### config.mk
export PLATFORM = ihp-sg13g2
export DESIGN_NAME = pipo_fifo_flat
export DESIGN_NICKNAME = d
export VERILOG_FILES = /design/src/rtl/pipo_pkg.sv /design/src/rtl/pipo_fifo_if.sv /design/src/rtl/pipo_ram.sv /design/src/rtl/pipo_fifo.sv /design/src/flat_wrapper.sv
export SDC_FILE = /design/constraint.sdc
export NUM_CORES = 1
export LEC_CHECK = 0
export BUFFER_PORTS_ARGS = -buffer_cell sg13g2_buf_2
export CAP_MARGIN = 10
export CORE_UTILIZATION = 35
export DETAILED_ROUTE_END_ITERATION = 12
export PLACE_DENSITY_LB_ADDON = 0.12
export SLEW_MARGIN = 15
export SYNTH_ARGS = -nofsm -noshare
export SYNTH_HDL_FRONTEND = slang
export SYNTH_HIERARCHICAL = 1
export SYNTH_SLANG_ARGS = --single-unit
### constraint.sdc
create_clock -name clk -period 2.8 [get_ports clk]
set_input_delay 0.42 -clock clk [delete_from_list [all_inputs] [get_ports clk]]
set_output_delay 0.42 -clock clk [all_outputs]
set_load 0.005 [all_outputs]
### src/rtl/pipo_pkg.sv
// Shared constants and width helper for the pipo_fifo block.
package pipo_pkg;

    localparam int WIDTH_DEF = 16;
    localparam int DEPTH_DEF = 4;

    // Smallest n such that 2**n >= value (0 for value <= 1).
    function automatic int ceil_log2(input int value);
        int result;
        result = 0;
        for (int i = 0; i < 31; i++) begin
            if ((32'sd1 << i) < value) begin
                result = i + 1;
            end
        end
        return result;
    endfunction

endpackage

### src/rtl/pipo_fifo_if.sv
// Valid/ready handshake bundle between producer, FIFO and consumer.
interface pipo_fifo_if
    import pipo_pkg::*;
#(
    parameter int WIDTH = WIDTH_DEF
);

    logic [WIDTH-1:0] din;
    logic             in_valid;
    logic             in_ready;
    logic [WIDTH-1:0] dout;
    logic             out_valid;
    logic             out_ready;

    // Producer/consumer side driving the FIFO.
    modport master (
        output din, in_valid, out_ready,
        input  in_ready, dout, out_valid
    );

    // FIFO side.
    modport slave (
        input  din, in_valid, out_ready,
        output in_ready, dout, out_valid
    );

endinterface

### src/rtl/pipo_ram.sv
// DEPTH x WIDTH register array: one write port, asynchronous read port,
// cleared to zero on reset so the head word reads zero after reset.
module pipo_ram
    import pipo_pkg::*;
#(
    parameter int WIDTH = WIDTH_DEF,
    parameter int DEPTH = DEPTH_DEF,
    parameter int AW    = ceil_log2(DEPTH)
) (
    input  logic             clk,
    input  logic             rst_n,
    input  logic             we,
    input  logic [AW-1:0]    waddr,
    input  logic [WIDTH-1:0] wdata,
    input  logic [AW-1:0]    raddr,
    output logic [WIDTH-1:0] rdata
);

    logic [WIDTH-1:0] mem_r [DEPTH];

    // Storage array: zeroed on reset, written on a qualified push.
    always_ff @(posedge clk or negedge rst_n) begin
        if (!rst_n) begin
            for (int i = 0; i < DEPTH; i++) begin
                mem_r[i] <= {WIDTH{1'b0}};
            end
        end else if (we) begin
            mem_r[waddr] <= wdata;
        end
    end

    assign rdata = mem_r[raddr];

endmodule

### src/rtl/pipo_fifo.sv
// First-word-fall-through FIFO with occupancy, almost-full and sticky
// overflow/underflow reporting. clr flushes pointers, count and flags but
// leaves the storage contents alone.
module pipo_fifo
    import pipo_pkg::*;
#(
    parameter  int WIDTH = WIDTH_DEF,
    parameter  int DEPTH = DEPTH_DEF,
    parameter  int AFULL = DEPTH - 1,
    localparam int CW    = ceil_log2(DEPTH + 1)
) (
    input  logic            clk,
    input  logic            rst_n,
    input  logic            clr,
    pipo_fifo_if.slave      bus,
    output logic [CW-1:0]   count,
    output logic            afull,
    output logic            ovf,
    output logic            udf
);

    localparam int AW = ceil_log2(DEPTH);

    logic [AW-1:0]    wr_ptr_r;
    logic [AW-1:0]    rd_ptr_r;
    logic [CW-1:0]    count_r;
    logic             afull_r;
    logic             ovf_r;
    logic             udf_r;

    logic [AW-1:0]    wr_ptr_nxt_s;
    logic [AW-1:0]    rd_ptr_nxt_s;
    logic [CW-1:0]    count_nxt_s;
    logic             afull_nxt_s;
    logic             ovf_nxt_s;
    logic             udf_nxt_s;

    logic             full_s;
    logic             empty_s;
    logic             push_s;
    logic             pop_s;
    logic [WIDTH-1:0] rd_data_s;

    // Full/empty come only from registered count, so ready/valid never
    // depend combinationally on the other side's handshake inputs.
    assign full_s  = (count_r == CW'(DEPTH));
    assign empty_s = (count_r == {CW{1'b0}});

    // A flush discards any transfer offered in the same cycle.
    assign push_s = bus.in_valid  & ~full_s  & ~clr;
    assign pop_s  = bus.out_ready & ~empty_s & ~clr;

    // Next-state for pointers, occupancy and flags; clr overrides everything.
    always_comb begin
        wr_ptr_nxt_s = wr_ptr_r;
        rd_ptr_nxt_s = rd_ptr_r;
        count_nxt_s  = count_r;
        ovf_nxt_s    = ovf_r;
        udf_nxt_s    = udf_r;
        if (clr) begin
            wr_ptr_nxt_s = {AW{1'b0}};
            rd_ptr_nxt_s = {AW{1'b0}};
            count_nxt_s  = {CW{1'b0}};
            ovf_nxt_s    = 1'b0;
            udf_nxt_s    = 1'b0;
        end else begin
            if (push_s) begin
                wr_ptr_nxt_s = wr_ptr_r + AW'(1'b1);
            end else begin
                wr_ptr_nxt_s = wr_ptr_r;
            end
            if (pop_s) begin
                rd_ptr_nxt_s = rd_ptr_r + AW'(1'b1);
            end else begin
                rd_ptr_nxt_s = rd_ptr_r;
            end
            case ({push_s, pop_s})
                2'b10:   count_nxt_s = count_r + CW'(1'b1);
                2'b01:   count_nxt_s = count_r - CW'(1'b1);
                default: count_nxt_s = count_r;
            endcase
            if (bus.in_valid & full_s) begin
                ovf_nxt_s = 1'b1;
            end else begin
                ovf_nxt_s = ovf_r;
            end
            if (bus.out_ready & empty_s) begin
                udf_nxt_s = 1'b1;
            end else begin
                udf_nxt_s = udf_r;
            end
        end
        afull_nxt_s = (count_nxt_s >= CW'(AFULL));
    end

    // Control state registers.
    always_ff @(posedge clk or negedge rst_n) begin
        if (!rst_n) begin
            wr_ptr_r <= {AW{1'b0}};
            rd_ptr_r <= {AW{1'b0}};
            count_r  <= {CW{1'b0}};
            afull_r  <= 1'b0;
            ovf_r    <= 1'b0;
            udf_r    <= 1'b0;
        end else begin
            wr_ptr_r <= wr_ptr_nxt_s;
            rd_ptr_r <= rd_ptr_nxt_s;
            count_r  <= count_nxt_s;
            afull_r  <= afull_nxt_s;
            ovf_r    <= ovf_nxt_s;
            udf_r    <= udf_nxt_s;
        end
    end

    pipo_ram #(
        .WIDTH (WIDTH),
        .DEPTH (DEPTH),
        .AW    (AW)
    ) u_ram (
        .clk   (clk),
        .rst_n (rst_n),
        .we    (push_s),
        .waddr (wr_ptr_r),
        .wdata (bus.din),
        .raddr (rd_ptr_r),
        .rdata (rd_data_s)
    );

    assign bus.in_ready  = ~full_s;
    assign bus.out_valid = ~empty_s;
    assign bus.dout      = rd_data_s;
    assign count         = count_r;
    assign afull         = afull_r;
    assign ovf           = ovf_r;
    assign udf           = udf_r;

endmodule

### src/flat_wrapper.sv
// flat-port wrapper written by rule: the top's interface ports become plain ports
module pipo_fifo_flat import pipo_pkg::*;
#(
    parameter  int WIDTH = WIDTH_DEF,
    parameter  int DEPTH = DEPTH_DEF,
    parameter  int AFULL = DEPTH - 1,
    localparam int CW    = ceil_log2(DEPTH + 1)
)
  (clk, rst_n, clr, count, afull, ovf, udf, bus_din, bus_in_valid, bus_out_ready, bus_in_ready, bus_dout, bus_out_valid);
  pipo_fifo_if #(.WIDTH(WIDTH)) bus_i ();
  input  logic clk;
  input  logic rst_n;
  input  logic clr;
  output logic [CW-1:0] count;
  output logic afull;
  output logic ovf;
  output logic udf;
  input wire logic [$bits(bus_i.din)-1:0] bus_din;
  input wire logic [$bits(bus_i.in_valid)-1:0] bus_in_valid;
  input wire logic [$bits(bus_i.out_ready)-1:0] bus_out_ready;
  output wire logic [$bits(bus_i.in_ready)-1:0] bus_in_ready;
  output wire logic [$bits(bus_i.dout)-1:0] bus_dout;
  output wire logic [$bits(bus_i.out_valid)-1:0] bus_out_valid;
  assign bus_i.din = bus_din;
  assign bus_i.in_valid = bus_in_valid;
  assign bus_i.out_ready = bus_out_ready;
  assign bus_in_ready = bus_i.in_ready;
  assign bus_dout = bus_i.dout;
  assign bus_out_valid = bus_i.out_valid;
  pipo_fifo #(.WIDTH(WIDTH), .DEPTH(DEPTH), .AFULL(AFULL)) u_core (.clk(clk), .rst_n(rst_n), .clr(clr), .bus(bus_i), .count(count), .afull(afull), .ovf(ovf), .udf(udf));
endmodule
### ihp-sg13g2_excerpts/config.mk
# Some lines of ihp-sg13g2/config.mk
# The design's config.mk overrides what is set with ?=.
export DONT_USE_CELLS += \
sg13g2_lgcp_1 \
sg13g2_sighold \
sg13g2_slgcp_1 \
sg13g2_dfrbp_2
export IO_PLACER_V ?= Metal2
export IO_PLACER_H ?= Metal3
export CORE_MARGIN ?= 17.5
export PLACE_DENSITY ?= 0.65
export MIN_ROUTING_LAYER    ?= Metal2
export MAX_ROUTING_LAYER    ?= Metal5
### ihp-sg13g2_excerpts/tech.lef
# Some lines of ihp-sg13g2/lef/sg13g2_tech.lef
LAYER Metal2
  TYPE ROUTING ;
  DIRECTION VERTICAL ;
  PITCH 0.48 ;
  WIDTH 0.20 ;
END Metal2
LAYER Metal3
  TYPE ROUTING ;
  DIRECTION HORIZONTAL ;
  PITCH 0.42 ;
  WIDTH 0.20 ;
END Metal3
LAYER Metal4
  TYPE ROUTING ;
  DIRECTION VERTICAL ;
  PITCH 0.48 ;
  WIDTH 0.20 ;
END Metal4
LAYER Metal5
  TYPE ROUTING ;
  DIRECTION HORIZONTAL ;
  PITCH 0.42 ;
  WIDTH 0.20 ;
END Metal5
# Some lines of ihp-sg13g2/lef/sg13g2_stdcell.lef
SITE CoreSite
  CLASS CORE ;
  SIZE 0.48 BY 3.78 ;
END CoreSite
### ihp-sg13g2_excerpts/setRC.tcl
# Some lines of ihp-sg13g2/setRC.tcl
# kohm/um and pF/um, for estimates until the routed wires are extracted.
set_layer_rc -layer Metal2 -resistance 2.53519E-03 -capacitance 1.69121E-04
set_layer_rc -layer Metal3 -resistance 1.54329E-03 -capacitance 1.82832E-04
set_layer_rc -layer Metal4 -resistance 6.31424E-04 -capacitance 1.66454E-04
set_layer_rc -layer Metal5 -resistance 6.84051E-04 -capacitance 8.57431E-05
set_wire_rc -signal -resistance 2.07259E-03 -capacitance 1.73072E-04
set_wire_rc -clock -resistance 2.48603E-03 -capacitance 1.44812E-04
### ihp-sg13g2_excerpts/cells.lib
/* Parts of the Liberty data used for synthesis and timing (excerpt, values as in the source).
   Cells: for some kinds of gate, the type with the most total area after synthesis of run 1. It
   also covers part of the worst setup path after synthesis of run 1. Delay tables are given for
   some arcs of that path, cut to the rows and columns near its slews and loads. Of an arc's
   conditions, only those that set its delay on the path are kept. Everything else is left out. */
/* ihp-sg13g2/lib/sg13g2_stdcell_typ_1p20V_25C.lib */
library (sg13g2_stdcell_typ_1p20V_25C) {
  delay_model : table_lookup;
  capacitive_load_unit (1,pf);
  leakage_power_unit : "1pW";
  time_unit : "1ns";
  voltage_unit : "1V";
  input_threshold_pct_fall : 50;
  input_threshold_pct_rise : 50;
  nom_temperature : 25;
  nom_voltage : 1.2;
  output_threshold_pct_fall : 50;
  output_threshold_pct_rise : 50;
  slew_lower_threshold_pct_fall : 20;
  slew_lower_threshold_pct_rise : 20;
  slew_upper_threshold_pct_fall : 80;
  slew_upper_threshold_pct_rise : 80;
  operating_conditions (sg13g2_stdcell_typ_1p20V_25C) {
    process : 1;
    temperature : 25;
    voltage : 1.2;
  }
  lu_table_template (TIMING_DELAY_7x7ds1) {
    variable_1 : input_net_transition;
    variable_2 : total_output_net_capacitance;
  }
  cell (sg13g2_a21oi_1) {
    area : 9.072;
    cell_leakage_power : 114.477;
    pin (Y) {
      direction : "output";
      function : "!((A1*A2)+B1)";
      timing () {
        related_pin : "B1";
        timing_sense : negative_unate;
        timing_type : combinational;
        when : "(A1 * !A2)";
        cell_rise (TIMING_DELAY_7x7ds1) {
          index_1 ("0.0186, 0.0966");
          index_2 ("0.001, 0.0234");
          values ( \
            "0.0442518, 0.177882", \
            "0.0714742, 0.213119" \
          );
        }
      }
    }
    pin (A1) {
      direction : "input";
      capacitance : 0.00301392;
      rise_capacitance : 0.00298592;
      fall_capacitance : 0.00304192;
    }
    pin (A2) {
      direction : "input";
      capacitance : 0.00304949;
      rise_capacitance : 0.00309582;
      fall_capacitance : 0.00300316;
    }
    pin (B1) {
      direction : "input";
      capacitance : 0.00287829;
      rise_capacitance : 0.0029488;
      fall_capacitance : 0.00280779;
    }
  }
  cell (sg13g2_buf_2) {
    area : 9.072;
    pin (X) {
      direction : "output";
      function : "A";
      timing () {
        related_pin : "A";
        timing_sense : positive_unate;
        timing_type : combinational;
        cell_rise (TIMING_DELAY_7x7ds1) {
          index_1 ("0.0186, 0.0966, 0.174");
          index_2 ("0.001, 0.0468, 0.078");
          values ( \
            "0.0560683, 0.126202, 0.169967", \
            "0.0935084, 0.164723, 0.20844", \
            "0.117733, 0.190429, 0.234213" \
          );
        }
      }
    }
    pin (A) {
      direction : "input";
      capacitance : 0.00261926;
      rise_capacitance : 0.002663;
      fall_capacitance : 0.00257552;
    }
  }
  cell (sg13g2_buf_8) {
    area : 23.5872;
    cell_leakage_power : 692.69;
    pin (X) {
      direction : "output";
      function : "A";
    }
    pin (A) {
      direction : "input";
      capacitance : 0.00856578;
      rise_capacitance : 0.00870885;
      fall_capacitance : 0.00842272;
    }
  }
  cell (sg13g2_dfrbpq_1) {
    area : 48.9888;
    cell_leakage_power : 510.516;
    pin (Q) {
      direction : "output";
      function : "IQ";
    }
    pin (CLK) {
      direction : "input";
      capacitance : 0.00276968;
      rise_capacitance : 0.00296935;
      fall_capacitance : 0.00253673;
    }
    pin (D) {
      direction : "input";
      capacitance : 0.00141962;
      rise_capacitance : 0.00140953;
      fall_capacitance : 0.00142972;
    }
    pin (RESET_B) {
      direction : "input";
      capacitance : 0.00508666;
      rise_capacitance : 0.00509659;
      fall_capacitance : 0.00507838;
    }
    ff (IQ,IQN) {
      clear : "RESET_B'";
      clocked_on : "CLK";
      next_state : "D";
    }
  }
  cell (sg13g2_inv_1) {
    area : 5.4432;
    pin (Y) {
      direction : "output";
      function : "!(A)";
      timing () {
        related_pin : "A";
        timing_sense : negative_unate;
        timing_type : combinational;
        cell_fall (TIMING_DELAY_7x7ds1) {
          index_1 ("0.0186, 0.0966");
          index_2 ("0.001, 0.0234, 0.039");
          values ( \
            "0.0198838, 0.0721482, 0.106608", \
            "0.0396842, 0.11785, 0.155482" \
          );
        }
      }
    }
    pin (A) {
      direction : "input";
      capacitance : 0.00286745;
      rise_capacitance : 0.0029192;
      fall_capacitance : 0.00281571;
    }
  }
  cell (sg13g2_mux2_1) {
    area : 18.144;
    cell_leakage_power : 246.339;
    pin (X) {
      direction : "output";
      function : "(!S*A0)+(S*A1)";
      timing () {
        related_pin : "S";
        timing_sense : negative_unate;
        timing_type : combinational;
        when : "(A0 * !A1)";
        cell_fall (TIMING_DELAY_7x7ds1) {
          index_1 ("0.0186, 0.0966, 0.174");
          index_2 ("0.001, 0.0234, 0.039");
          values ( \
            "0.138607, 0.204684, 0.240811", \
            "0.171992, 0.237997, 0.274246", \
            "0.193266, 0.259153, 0.295551" \
          );
        }
      }
    }
    pin (A0) {
      direction : "input";
      capacitance : 0.00278055;
      rise_capacitance : 0.00282301;
      fall_capacitance : 0.00273808;
    }
    pin (A1) {
      direction : "input";
      capacitance : 0.00288461;
      rise_capacitance : 0.0029269;
      fall_capacitance : 0.00284232;
    }
    pin (S) {
      direction : "input";
      capacitance : 0.00505031;
      rise_capacitance : 0.00509659;
      fall_capacitance : 0.00500403;
    }
  }
  cell (sg13g2_nor3_2) {
    area : 16.3296;
    pin (Y) {
      direction : "output";
      function : "!(A+B+C)";
      timing () {
        related_pin : "A";
        timing_sense : negative_unate;
        timing_type : combinational;
        cell_rise (TIMING_DELAY_7x7ds1) {
          index_1 ("0.0186, 0.0966, 0.174");
          index_2 ("0.001, 0.0468");
          values ( \
            "0.0698204, 0.274513", \
            "0.0948904, 0.301871", \
            "0.109775, 0.323608" \
          );
        }
      }
    }
    pin (A) {
      direction : "input";
      capacitance : 0.00575969;
      rise_capacitance : 0.00569391;
      fall_capacitance : 0.00582547;
    }
    pin (B) {
      direction : "input";
      capacitance : 0.0057518;
      rise_capacitance : 0.00575015;
      fall_capacitance : 0.00575344;
    }
    pin (C) {
      direction : "input";
      capacitance : 0.00557185;
      rise_capacitance : 0.00574315;
      fall_capacitance : 0.00540054;
    }
  }
}
# Cells and area after synthesis of run 1, for the excerpt's cell types
[synth_cell_usage]
columns = ["cell", "n", "area_um2"]
rows = [
  ["dfrbpq_1", 74, 3625.2],
  ["mux2_1", 54, 979.8],
  ["buf_8", 5, 117.9],
  ["a21oi_1", 7, 63.5],
  ["buf_2", 7, 63.5],
  ["nor3_2", 3, 49.0],
  ["inv_1", 7, 38.1],
  ["other types (21)", 72, 1293.7],
  ["all cells", 229, 6230.6],
]

# Slew, load and delay along the worst setup path after synthesis of run 1
# No wires, ideal clock.
[synth_path_start]
path_kind = "input-to-reg"
input_arrival_ns = 0.4200
[synth_arcs]
columns = ["cell", "pins", "edge_in_out", "input_transition_ns", "output_load_pF", "cell_delay_ns", "t_out_ns"]
rows = [
  ["buf_2", "A -> X", "rise -> rise", 0.0000, 0.0300, 0.0913, 0.5113],
  ["inv_1", "A -> Y", "rise -> fall", 0.0709, 0.0028, 0.0388, 0.5501],
  ["a21oi_1", "B1 -> Y", "fall -> rise", 0.0254, 0.0077, 0.0867, 0.6368],
  ["and2_1", "B -> X", "rise -> rise", 0.0918, 0.0172, 0.1504, 0.7872],
  ["inv_4", "A -> Y", "rise -> fall", 0.0822, 0.0116, 0.0383, 0.8255],
  ["nor3_2", "A -> Y", "fall -> rise", 0.0258, 0.0392, 0.2432, 1.0687],
  ["buf_8", "A -> X", "rise -> rise", 0.2774, 0.0510, 0.1631, 1.2318],
  ["mux2_1", "S -> X", "rise -> fall", 0.0490, 0.0014, 0.1529, 1.3847],
]
[synth_capture]
arrival_time_ns = 1.3847
required_ns = 2.6784
path_slack_ns = 1.2936

==> metrics.md, run 1 <==
| Metric | Value |
|---|---|
| Site Rows | `34` |
| Syn avg cell area | `27.2 um2` |
| Total Nets Final | `325` |
| Hold-fix buffers at CTS | `0` |
| Peak Freq | `523 MHz` |
| DR WL/cell | `34.1 um` |
| Slowest cell on crit path | `dfrbpq_1` |
| Sw frac | `16.5%` |
| Post-Route WL | `10.5 mm` |
| Routed vias | `2060` |
| GP Congestion | `0.468` |
| Worst Clk Skew | `0.00330 ns` |
| Int Power | `2.44 mW` |
| Vias in the first global route | `2344` |
| Critical path class | `flop to output pin` |
| Post-CTS Setup Inserts | `0` |
| Seq pwr share | `63.4%` |
| Root buffer cell | `buf_4` |
| Worst r2r src | `u_core/count[1]` |
| Cells on Worst Hold Path | `2` |
| Chip Height | `168 um` |
| Max cap viols | `0` |
| VDD IR max | `2750 uV` |
| Hold Path Origin | `clr` |
| Io pins | `45` |
| Hold Fails Final Rpt | `0` |
| Slew at the pin closest to its max-slew limit | `0.495 ns` |
| Violated checks | `max-fanout violations` |
| Worst skew pair latency | `0.34 ns` |
| R2R cell count | `6` |
| Net Count, Synth | `250` |
| GRT Resource Usage Total | `5.40%` |
| Cells after DPL | `285` |
| Detailed placement HPWL | `7.62 mm` |
| Port bufs | `44` |
| Syn Inst Count | `229` |
| Worst-path clk slew | `0.03 ns` |
| Switching pwr | `0.484 mW` |
| CTS tree | `done` |
| Hold Path Sink | `u_core/ovf` |
| Die width | `168 um` |
| CP max stage delay | `0.38 ns` |
| Max-fanout violation count | `1` |
| Final setup violating endpoints | `0` |
| Largest net degree at the start of global routing | `17` |
| Synth-to-Final Area Change | `13.0%` |
| Syn. warnings | `5` |
| Die area | `28400 um2` |
| Power share of the clock group | `24.7%` |
| Avg Vias per Cell | `6.69` |
| CTS Buffer Depth | `2` |
| Hold WS | `0.248 ns` |
| Core Region | `17100 um2` |
| Antenna diodes | `0` |
| DR iter-0 viols | `111` |
| H-tree depth | `4` |
| DRT antenna net count | `0` |
| Crit Path Max Fanout | `7` |
| Final slew viol count | `0` |
| WP data required | `2.38 ns` |
| Non-filler instance count after layout | `308` |
| Pwr Density | `416 nW/um2` |
| Mapped cell area | `6230 um2` |
| GRT overflow | `0` |
| Worst Path Arrival | `1.49 ns` |
| Ratio of cells with drive above 1 in the final layout | `26.6%` |
| Clock sinks | `74` |
| R2r setup slk | `1.20 ns` |
| Setup crit start kind | `flop` |
| Most common flop cell mapped by yosys | `dfrbpq_1` |
| Cts repair resizes | `0` |
| Antenna violations before repair | `0` |
| Element type at the critical path end | `output pin` |
| HP Class | `input port to flop` |
| Ordered cell list for the critical path | `buf_1 -> mux4_1 -> buf_2` |
| TritonRoute pass-1 iters | `4` |
| Commonest non-fill, non-tap cells in the layout | `dfrbpq_1, mux2_1, buf_2` |
| Unique masters post-synth | `28` |
| Combinational Power Share | `11.9%` |
| Tap cells | `0` |
| Seq/Total Area, Yosys | `58.2%` |
| Tmin final | `1.91 ns` |
| RSZ-0062 raised after global routing | `false` |
| Most common cell after layout, fill and taps aside | `dfrbpq_1` |
| Inserted Clock Buffers | `17` |
| Fin crit share | `68.3%` |
| Post-route DRC violation count | `0` |
| FF+latch count, synth | `74` |
| Final core utilization | `41.2%` |
| Setup TNS | `0 ns` |
| Leak pwr | `672 nW` |
| Capturing point of the worst reg2reg path | `u_core/u_ram/mem_r[27]` |
| First-pass GRT wire length | `16.6 mm` |
| Status | `finished, violations left` |
| Starting Density | `36.5%` |
| Relative slew slack | `80.2%` |
==> power groups by stage <==
stage / combinational, mW / clock (mW) / sequential (mW)
6_report: 0.349 / 0.723 / 1.85
5_1_grt: 0.383 / 0.788 / 1.88
4_1_cts: 0.356 / 0.737 / 1.86
3_5_place_dp: 0.354 / 0 / 1.87
3_3_place_gp: 0.354 / 0 / 1.87
2_1_floorplan: 0.254 / 0 / 1.83
==> Yosys cell counts, types with 2 or more instances <==
library cell / n / area, um2
or3_1: 2 / 25.4
nor3_2: 3 / 49.0
a21o_1: 2 / 25.4
mux4_1: 16 / 610
nor2b_1: 2 / 18.1
a221oi_1: 2 / 29.0
o21ai_1: 6 / 54.4
nand2_1: 5 / 36.3
nand3_1: 4 / 36.3
mux2_1: 54 / 980
nand3b_1: 4 / 50.8
buf_8: 5 / 118
nor2_1: 4 / 29.0
a21oi_1: 7 / 63.5
dfrbpq_1: 74 / 3630
inv_1: 7 / 38.1
mux2_2: 12 / 240
buf_2: 7 / 63.5
buf_1: 2 / 14.5
nand2b_1: 3 / 27.2
==> critical path: cells and delay by family, from the launching register on <==
kind	cells	cell delay, ns
buffers and inverters	2	0.46
muxes	1	0.32
DFF	1	0.38
==> stage by stage <==
stage               worst slack [ns]  area (um2)  power [mW]
finish                         0.887        7040        2.93
global route                   0.772        7040        3.05
CTS                            0.848        7040        2.95
detailed placement              1.01        6620        2.22
global placement                1.02        6620        2.23
floorplan                       1.29        6230        2.09
==> worst max-delay path by stage <==
| stage | start | endpoint | slack, ns | cells past startpoint |
|---|---|---|---|---|
| final | u_core/rd_ptr_r[0] | bus_dout[9] | 0.89 | 3 |
| after global routing | u_core/rd_ptr_r[0] | bus_dout[7] | 0.77 | 3 |
| after CTS | u_core/rd_ptr_r[0] | bus_dout[9] | 0.85 | 3 |
| after detailed placement | bus_in_valid | u_core/u_ram/mem_r[20] | 1.01 | 7 |
| after global placement | bus_in_valid | u_core/u_ram/mem_r[43] | 1.02 | 8 |
| after floorplan | bus_in_valid | u_core/u_ram/mem_r[37] | 1.29 | 8 |
==> layout make-up <==
cell class	count	area, um2
clock buffer	17	392
sequential	74	3630
inverter	9	56.2
fill	1004	10000
clock inverter	6	32.7
timing repair buffer	71	599
multi-input combinational	131	2340
==> kinds of logic after synthesis <==
kind of cell / synth area share [%]
compound gates: 2.77
simple gates: 5.42
buf+inv: 4.28
flops: 58.2
mux: 29.4
==> layer usage <==
| metal | track usage (%) | up-vias | wire length [um] |
|---|---|---|---|
| Metal5 | 0 | - | 0 |
| Metal4 | 0 | 0 | 83 |
| Metal3 | 8.92 | 18 | 4960 |
| Metal2 | 13.1 | 967 | 5480 |
| Metal1 | - | 1075 | - |
==> registers in the layout (all words and copies together), names as in the netlist <==
| signal | count |
|---|---|
| u_core/afull | 1 |
| u_core/count | 3 |
| u_core/ovf | 1 |
| u_core/rd_ptr_r | 2 |
| u_core/u_ram/mem_r | 64 |
| u_core/udf | 1 |
| u_core/wr_ptr_r | 2 |
No activity file was read; power rests on OpenSTA's default activity.
==> inputs of run 2 (changes only) <==
Clock period 2.8 ns to 2 ns, I/O delays scaled along.
==> run 2 against run 1 <==
  * The flow still finishes with violations (max-fanout violations)
  * Cell count increased by 0.97%
  * Count of clock-buffer cells in the layout unchanged
  * Power increased by 40%
  * Core utilization up 0.38 points
  * Routed wire length grew 0.94%
  * Critical path depth increased by 1
  * Sequential cell count is the same
  * Die area unchanged
  * Global-route usage hardly changed
  * First-iteration DRC count fell by 25%
  * Register-to-register slack lost 0.71 ns
  * Via count down 2.1%
  * Critical endpoint is now bus_dout[15]
  * Largest power group unchanged
  * Highest routed layer unchanged
==> metrics.md, run 2 (synthesis results as in run 1) <==
| Metric | Value |
|---|---|
| Die width | `168 um (unchanged)` |
| Fillcell total | `1004 (unchanged)` |
| TritonRoute pass-1 iters | `4 (unchanged)` |
| Tmin final | `1.60 ns` |
| Ratio of cells with drive above 1 in the final layout | `28.0% (was 26.6%)` |
| Chip Height | `168 um (unchanged)` |
| Detailed placement HPWL | `7.77 mm (was 7.62 mm)` |
| Multi-input gate area | `2340 um2 (unchanged)` |
| DR iter-0 viols | `83 (was 111)` |
| Place WS | `0.434 ns (was 1.01 ns)` |
| Avg Vias per Cell | `6.48 (was 6.69)` |
| CTS tree | `done (unchanged)` |
| Largest net degree at the start of global routing | `17 (unchanged)` |
| Commonest non-fill, non-tap cells in the layout | `dfrbpq_1, mux2_1, buf_2 (unchanged)` |
| Final worst slack | `0.399 ns (was 0.887 ns)` |
| Routed vias | `2016 (was 2060)` |
| GRT overflow | `0 (unchanged)` |
| DRT antenna net count | `0 (unchanged)` |
| Worst-path clk slew | `0.03 ns (about the same)` |
| Slew at the pin closest to its max-slew limit | `0.324 ns (was 0.495 ns)` |
| Worst Path Arrival | `1.30 ns (was 1.49 ns)` |
| Clock sinks | `74 (unchanged)` |
| Post-route DRC violation count | `0 (unchanged)` |
| Fin crit share | `80.1%` |
| Peak Freq | `625 MHz` |
| Critical path class | `flop to output pin (unchanged)` |
| Core Region | `17100 um2 (unchanged)` |
| GP Congestion | `0.468 (about the same)` |
| Port bufs | `44 (unchanged)` |
| Post-Route WL | `10.6 mm (was 10.5 mm)` |
| Leak pwr | `671 nW (was 672 nW)` |
| RSZ-0062 raised after global routing | `false (unchanged)` |
| WP data required | `1.70 ns (was 2.38 ns)` |
| Antenna diodes | `0 (unchanged)` |
| Hold Fails Final Rpt | `0 (unchanged)` |
| Crit Path Max Fanout | `6 (was 7)` |
| Tap cells | `0 (unchanged)` |
| Worst skew pair latency | `0.33 ns (was 0.34 ns)` |
| Hold-fix buffers at CTS | `0 (unchanged)` |
| HP Class | `input port to flop (unchanged)` |
| Max cap viols | `0 (unchanged)` |
| Setup TNS | `0 ns (unchanged)` |
| VDD IR max | `7990 uV (was 2750 uV)` |
| Violated checks | `max-fanout violations (unchanged)` |
| Largest Register | `u_core/u_ram/mem_r (unchanged)` |
| Max-fanout violation count | `1 (unchanged)` |
| Most common cell after layout, fill and taps aside | `dfrbpq_1 (unchanged)` |
| Cts repair resizes | `0 (unchanged)` |
| H-tree depth | `4 (unchanged)` |
| Synth-to-Final Area Change | `14.1% (was 13.0%)` |
| Post-CTS Setup Inserts | `0 (unchanged)` |
| CTS Buffer Depth | `2 (unchanged)` |
| Status | `finished, violations left (unchanged)` |
| Element type at the critical path end | `output pin (unchanged)` |
| Die area | `28400 um2 (unchanged)` |
| GRT Resource Usage Total | `5.35% (was 5.40%)` |
| DR WL/cell | `34.1 um (about the same)` |
| Starting Density | `36.5% (unchanged)` |
| Final setup violating endpoints | `0 (unchanged)` |
| Antenna violations before repair | `0 (unchanged)` |
| Final core utilization | `41.6% (was 41.2%)` |
| Root buffer cell | `buf_4 (unchanged)` |
| Vias in the first global route | `2358 (was 2344)` |
| Relative slew slack | `87.1% (was 80.2%)` |
| Setup crit start kind | `flop (unchanged)` |
| Worst Clk Skew | `0.00350 ns (was 0.00330 ns)` |
| Register Area | `3630 um2 (unchanged)` |
| Pwr Density | `576 nW/um2 (was 416 nW/um2)` |
| R2r setup slk | `0.49 ns (was 1.20 ns)` |
| Site Rows | `34 (unchanged)` |
| First-pass GRT wire length | `16.4 mm (was 16.6 mm)` |
| Total Nets Final | `328 (was 325)` |
| Max reg flops | `64 (unchanged)` |
| Final slew viol count | `0 (unchanged)` |
| Io pins | `45 (unchanged)` |
| Inserted Clock Buffers | `17 (unchanged)` |
## run 2: cell types whose count changed in the layout (fill, tap and decap cells not counted), sizes merged
cell,before,now
buf,88,91
## run 2: worst paths after layout
kind                                     from                      to  cells past startpoint
setup / recovery           u_core/rd_ptr_r[0]            bus_dout[15]                      4
hold / removal                            clr              u_core/ovf                      2
setup reg to reg              u_core/count[1]  u_core/u_ram/mem_r[57]                      7
hold reg to reg                    u_core/udf              u_core/udf                      2
max in group asynchronous               rst_n   u_core/u_ram/mem_r[5]                      3
min in group asynchronous               rst_n  u_core/u_ram/mem_r[20]                      1
## run 2: report_power, final
| group | internal [mW] | total (mW) | switching (mW) |
|---|---|---|---|
| combinational | 0.342 | 0.494 | 0.152 |
| sequential | 2.47 | 2.59 | 0.123 |
| clock | 0.611 | 1.01 | 0.395 |
## run 2: layout make-up
| cell class | instances | area share (%) |
|---|---|---|
| flip-flops and latches | 74 | 51.0 |
| clock inverters | 6 | 0.459 |
| repair buffers | 74 | 9.34 |
| multi-input cells | 131 | 32.9 |
| clock buffers | 17 | 5.51 |
| inverters | 9 | 0.791 |
## run 2: metal layers
layer	up-vias	track usage, %	wire length (um)
Metal2	929	12.6	5510
Metal5	-	0	0
Metal3	8	9.18	5090
Metal1	1079	-	-
Metal4	0	0	23
## run 2: through the flow
step / area [um2] / power (mW) / hold slack [ns] / instances
6_report: 7110 / 4.09 / 0.127 / 311
5_1_grt: 7110 / 4.26 / 0.116 / 311
4_1_cts: 7110 / 4.14 / 0.110 / 311
3_5_place_dp: 6680 / 3.12 / 0.278 / 288
3_3_place_gp: 6680 / 3.12 / 0.277 / 288
2_1_floorplan: 6230 / 2.92 / 0.269 / 229
## run 2: critical path: stages (launching register included)
cell,delay [ns]
dfrbpq_1,0.27
buf_1,0.24
buf_8,0.15
mux4_1,0.23
buf_2,0.08
==> inputs of run 3 (changes only) <==
Clock period 2 ns to 1.3 ns, I/O delays scaled along.
==> run 3 against run 2 <==
  * The run still ends with max-fanout violations unresolved
  * Register-to-register slack got worse by 0.38 ns
  * Via count increased by 2.9%
  * First-iteration DRC count decreased by 1.2%
  * Core utilization increased by 0.73 points
  * Global-route usage increased by 0.20 points
  * Sequential power increased by 54%
  * Routed wire length increased by 0.94%
  * Clock skew increased by 0.0010 ns
  * Sequential share of layout area decreased by 0.83 points
  * Critical endpoint is now bus_dout[5]
  * Largest cell class unchanged
  * Highest routed layer unchanged
==> metrics.md, run 3 (synthesis results as in run 1) <==
| Metric | Value |
|---|---|
| Status | `finished, violations left (unchanged)` |
| Violated checks | `max-fanout violations (unchanged)` |
| Tmin final | `1.22 ns` |
| Avg Vias per Cell | `6.38 (was 6.48)` |
| Largest net degree at the start of global routing | `17 (unchanged)` |
| Fin crit share | `93.8%` |
| DR WL/cell | `33.0 um (was 34.1 um)` |
| Worst skew pair latency | `0.33 ns (about the same)` |
| Worst Clk Skew | `0.00455 ns (was 0.00350 ns)` |
| Switching pwr | `1.05 mW (was 0.670 mW)` |
| Commonest non-fill, non-tap cells in the layout | `dfrbpq_1, buf_2, mux2_1 (was dfrbpq_1, mux2_1, buf_2)` |
| GP Congestion | `0.468 (unchanged)` |
| Multi-input gate area | `2340 um2 (about the same)` |
| Tap cells | `0 (unchanged)` |
| CTS tree | `done (unchanged)` |
| Crit Path Max Fanout | `8 (was 6)` |
| CP top delay family | `multiplexers (was buffers and inverters)` |
| Seq pwr share | `63.0% (was 63.3%)` |
| CP max stage delay | `0.26 ns (was 0.27 ns)` |
| RSZ-0062 raised after global routing | `false (unchanged)` |
| Worst-path clk slew | `0.03 ns (about the same)` |
| Buf+Inv Stages, Crit Path | `2 (was 3)` |
| Core Region | `17100 um2 (unchanged)` |
| Slew at the pin closest to its max-slew limit | `0.226 ns (was 0.324 ns)` |
| Setup TNS | `0 ns (unchanged)` |
| VDD IR max | `7830 uV (was 7990 uV)` |
| Starting Density | `36.5% (unchanged)` |
| GRT Resource Usage Total | `5.55% (was 5.35%)` |
| WP data required | `1.11 ns (was 1.70 ns)` |
| Hold Fails Final Rpt | `0 (unchanged)` |
| Routed vias | `2074 (was 2016)` |
| Post-route DRC violation count | `0 (unchanged)` |
| Antenna diodes | `0 (unchanged)` |
| Combinational Power Share | `12.3% (was 12.1%)` |
| Vias in the first global route | `2365 (was 2358)` |
| Antenna violations before repair | `0 (unchanged)` |
| TritonRoute pass-1 iters | `4 (unchanged)` |
| DRT antenna net count | `0 (unchanged)` |
| Relative slew slack | `91.0% (was 87.1%)` |
| H-tree depth | `4 (unchanged)` |
| Max-fanout violation count | `1 (unchanged)` |
| Synth-to-Final Area Change | `16.1% (was 14.1%)` |
| Ratio of cells with drive above 1 in the final layout | `30.8% (was 28.0%)` |
| Sw frac | `16.5% (was 16.4%)` |
| Die area | `28400 um2 (unchanged)` |
| GRT overflow | `0 (unchanged)` |
| Largest Register | `u_core/u_ram/mem_r (unchanged)` |
| Element type at the critical path end | `output pin (unchanged)` |
| HP Class | `input port to flop (unchanged)` |
| Final Power | `6.33 mW (was 4.09 mW)` |
| Site Rows | `34 (unchanged)` |
| Die width | `168 um (unchanged)` |
| Power share of the clock group | `24.7% (was 24.6%)` |
| Post-Route WL | `10.7 mm (was 10.6 mm)` |
| Slowest cell on crit path | `mux4_1 (was dfrbpq_1)` |
| Max reg flops | `64 (unchanged)` |
| Setup crit start kind | `flop (unchanged)` |
| First-pass GRT wire length | `16.9 mm (was 16.4 mm)` |
| Final setup violating endpoints | `0 (unchanged)` |
| Peak Freq | `820 MHz` |
| Chip Height | `168 um (unchanged)` |
| Inserted Clock Buffers | `17 (unchanged)` |
| Total Nets Final | `342 (was 328)` |
| Clock sinks | `74 (unchanged)` |
| Detailed placement HPWL | `7.87 mm (was 7.77 mm)` |
| Ordered cell list for the critical path | `buf_8 -> mux4_1 -> buf_2 (was buf_1 -> buf_8 -> mux4_1 -> buf_2)` |
| Hold-fix buffers at CTS | `0 (unchanged)` |
| Final slew viol count | `0 (unchanged)` |
| Root buffer cell | `buf_4 (unchanged)` |
| CTS Buffer Depth | `2 (unchanged)` |
| Int Power | `5.28 mW (was 3.42 mW)` |
| Max cap viols | `0 (unchanged)` |
| Most common cell after layout, fill and taps aside | `dfrbpq_1 (unchanged)` |
| DR iter-0 viols | `82 (was 83)` |
| Worst Path Arrival | `1.02 ns (was 1.30 ns)` |
| Leak pwr | `668 nW (was 671 nW)` |
| Critical path class | `flop to output pin (unchanged)` |
| Pwr Density | `874 nW/um2 (was 576 nW/um2)` |
| Register Area | `3630 um2 (about the same)` |
| Port bufs | `44 (unchanged)` |
| Io pins | `45 (unchanged)` |
| Fillcell total | `980 (was 1004)` |
==> run 3: worst register-to-register path: stages (launching register included) <==
cell and delay (ns):
dfrbpq_1 0.20, nor2_2 0.06, a21oi_1 0.12, and2_2 0.16, inv_4 0.04, nor3_2 0.11, buf_2 0.19, mux2_2 0.21
==> run 3: final timing paths <==
kind | start | endpoint | slack, ns | cells after the start
min in group asynchronous | rst_n | u_core/u_ram/mem_r[51] | 0.12 | 1
worst min-delay path | clr | u_core/udf | 0.04 | 2
worst max-delay path | u_core/rd_ptr_r[0] | bus_dout[5] | 0.08 | 3
worst max register to register | u_core/count[1] | u_core/u_ram/mem_r[33] | 0.11 | 7
worst min register to register | u_core/udf | u_core/udf | 0.29 | 2
max in group asynchronous | rst_n | u_core/u_ram/mem_r[11] | 0.78 | 3
==> run 3: routing by layer <==
metal   vias to the layer above  global-route usage [%]  wire length, um
Metal4                        0                       0               52
Metal2                      959                    12.9             5590
Metal3                       10                    9.62             5070
Metal5                        -                       0                0
Metal1                     1105                       -                -
==> run 3: area by class of cell <==
class	count	area share, %
flip-flops and latches	74	50.2
repair buffers	88	10.8
inverters	9	0.778
clock inverters	6	0.451
clock buffers	17	5.42
multi-input cells	131	32.4
==> run 3: timing repair <==
action | in CTS | in global routing
setup buffers | 3 | 0
pin swaps | 1 | 0
endpoints found under the setup margin | 15 | 10
resized for setup | 3 | 4
==> run 3: stage by stage <==
| step | std cells | worst slack, ns | utilization (%) | instance area [um2] | hold slack, ns |
|---|---|---|---|---|---|
| after floorplan | 229 | 0.00135 | - | 6230 | 0.269 |
| after global placement | 299 | 0.0752 | 39.6 | 6770 | 0.278 |
| after detailed placement | 299 | 0.0321 | 39.6 | 6770 | 0.285 |
| after CTS | 325 | 0.0498 | 42.3 | 7230 | 0.0260 |
| after global routing | 325 | 0.00615 | 42.3 | 7230 | 0.0157 |
| final | 325 | 0.0805 | 42.3 | 7230 | 0.0386 |
==> run 3: power by group through the flow <==
stage	logic (mW)	clock network, mW	registers, mW
after detailed placement	0.784	0	4.02
final	0.780	1.56	3.99
after global placement	0.777	0	4.02
after global routing	0.861	1.70	4.03
after CTS	0.797	1.60	3.99
after floorplan	0.548	0	3.95
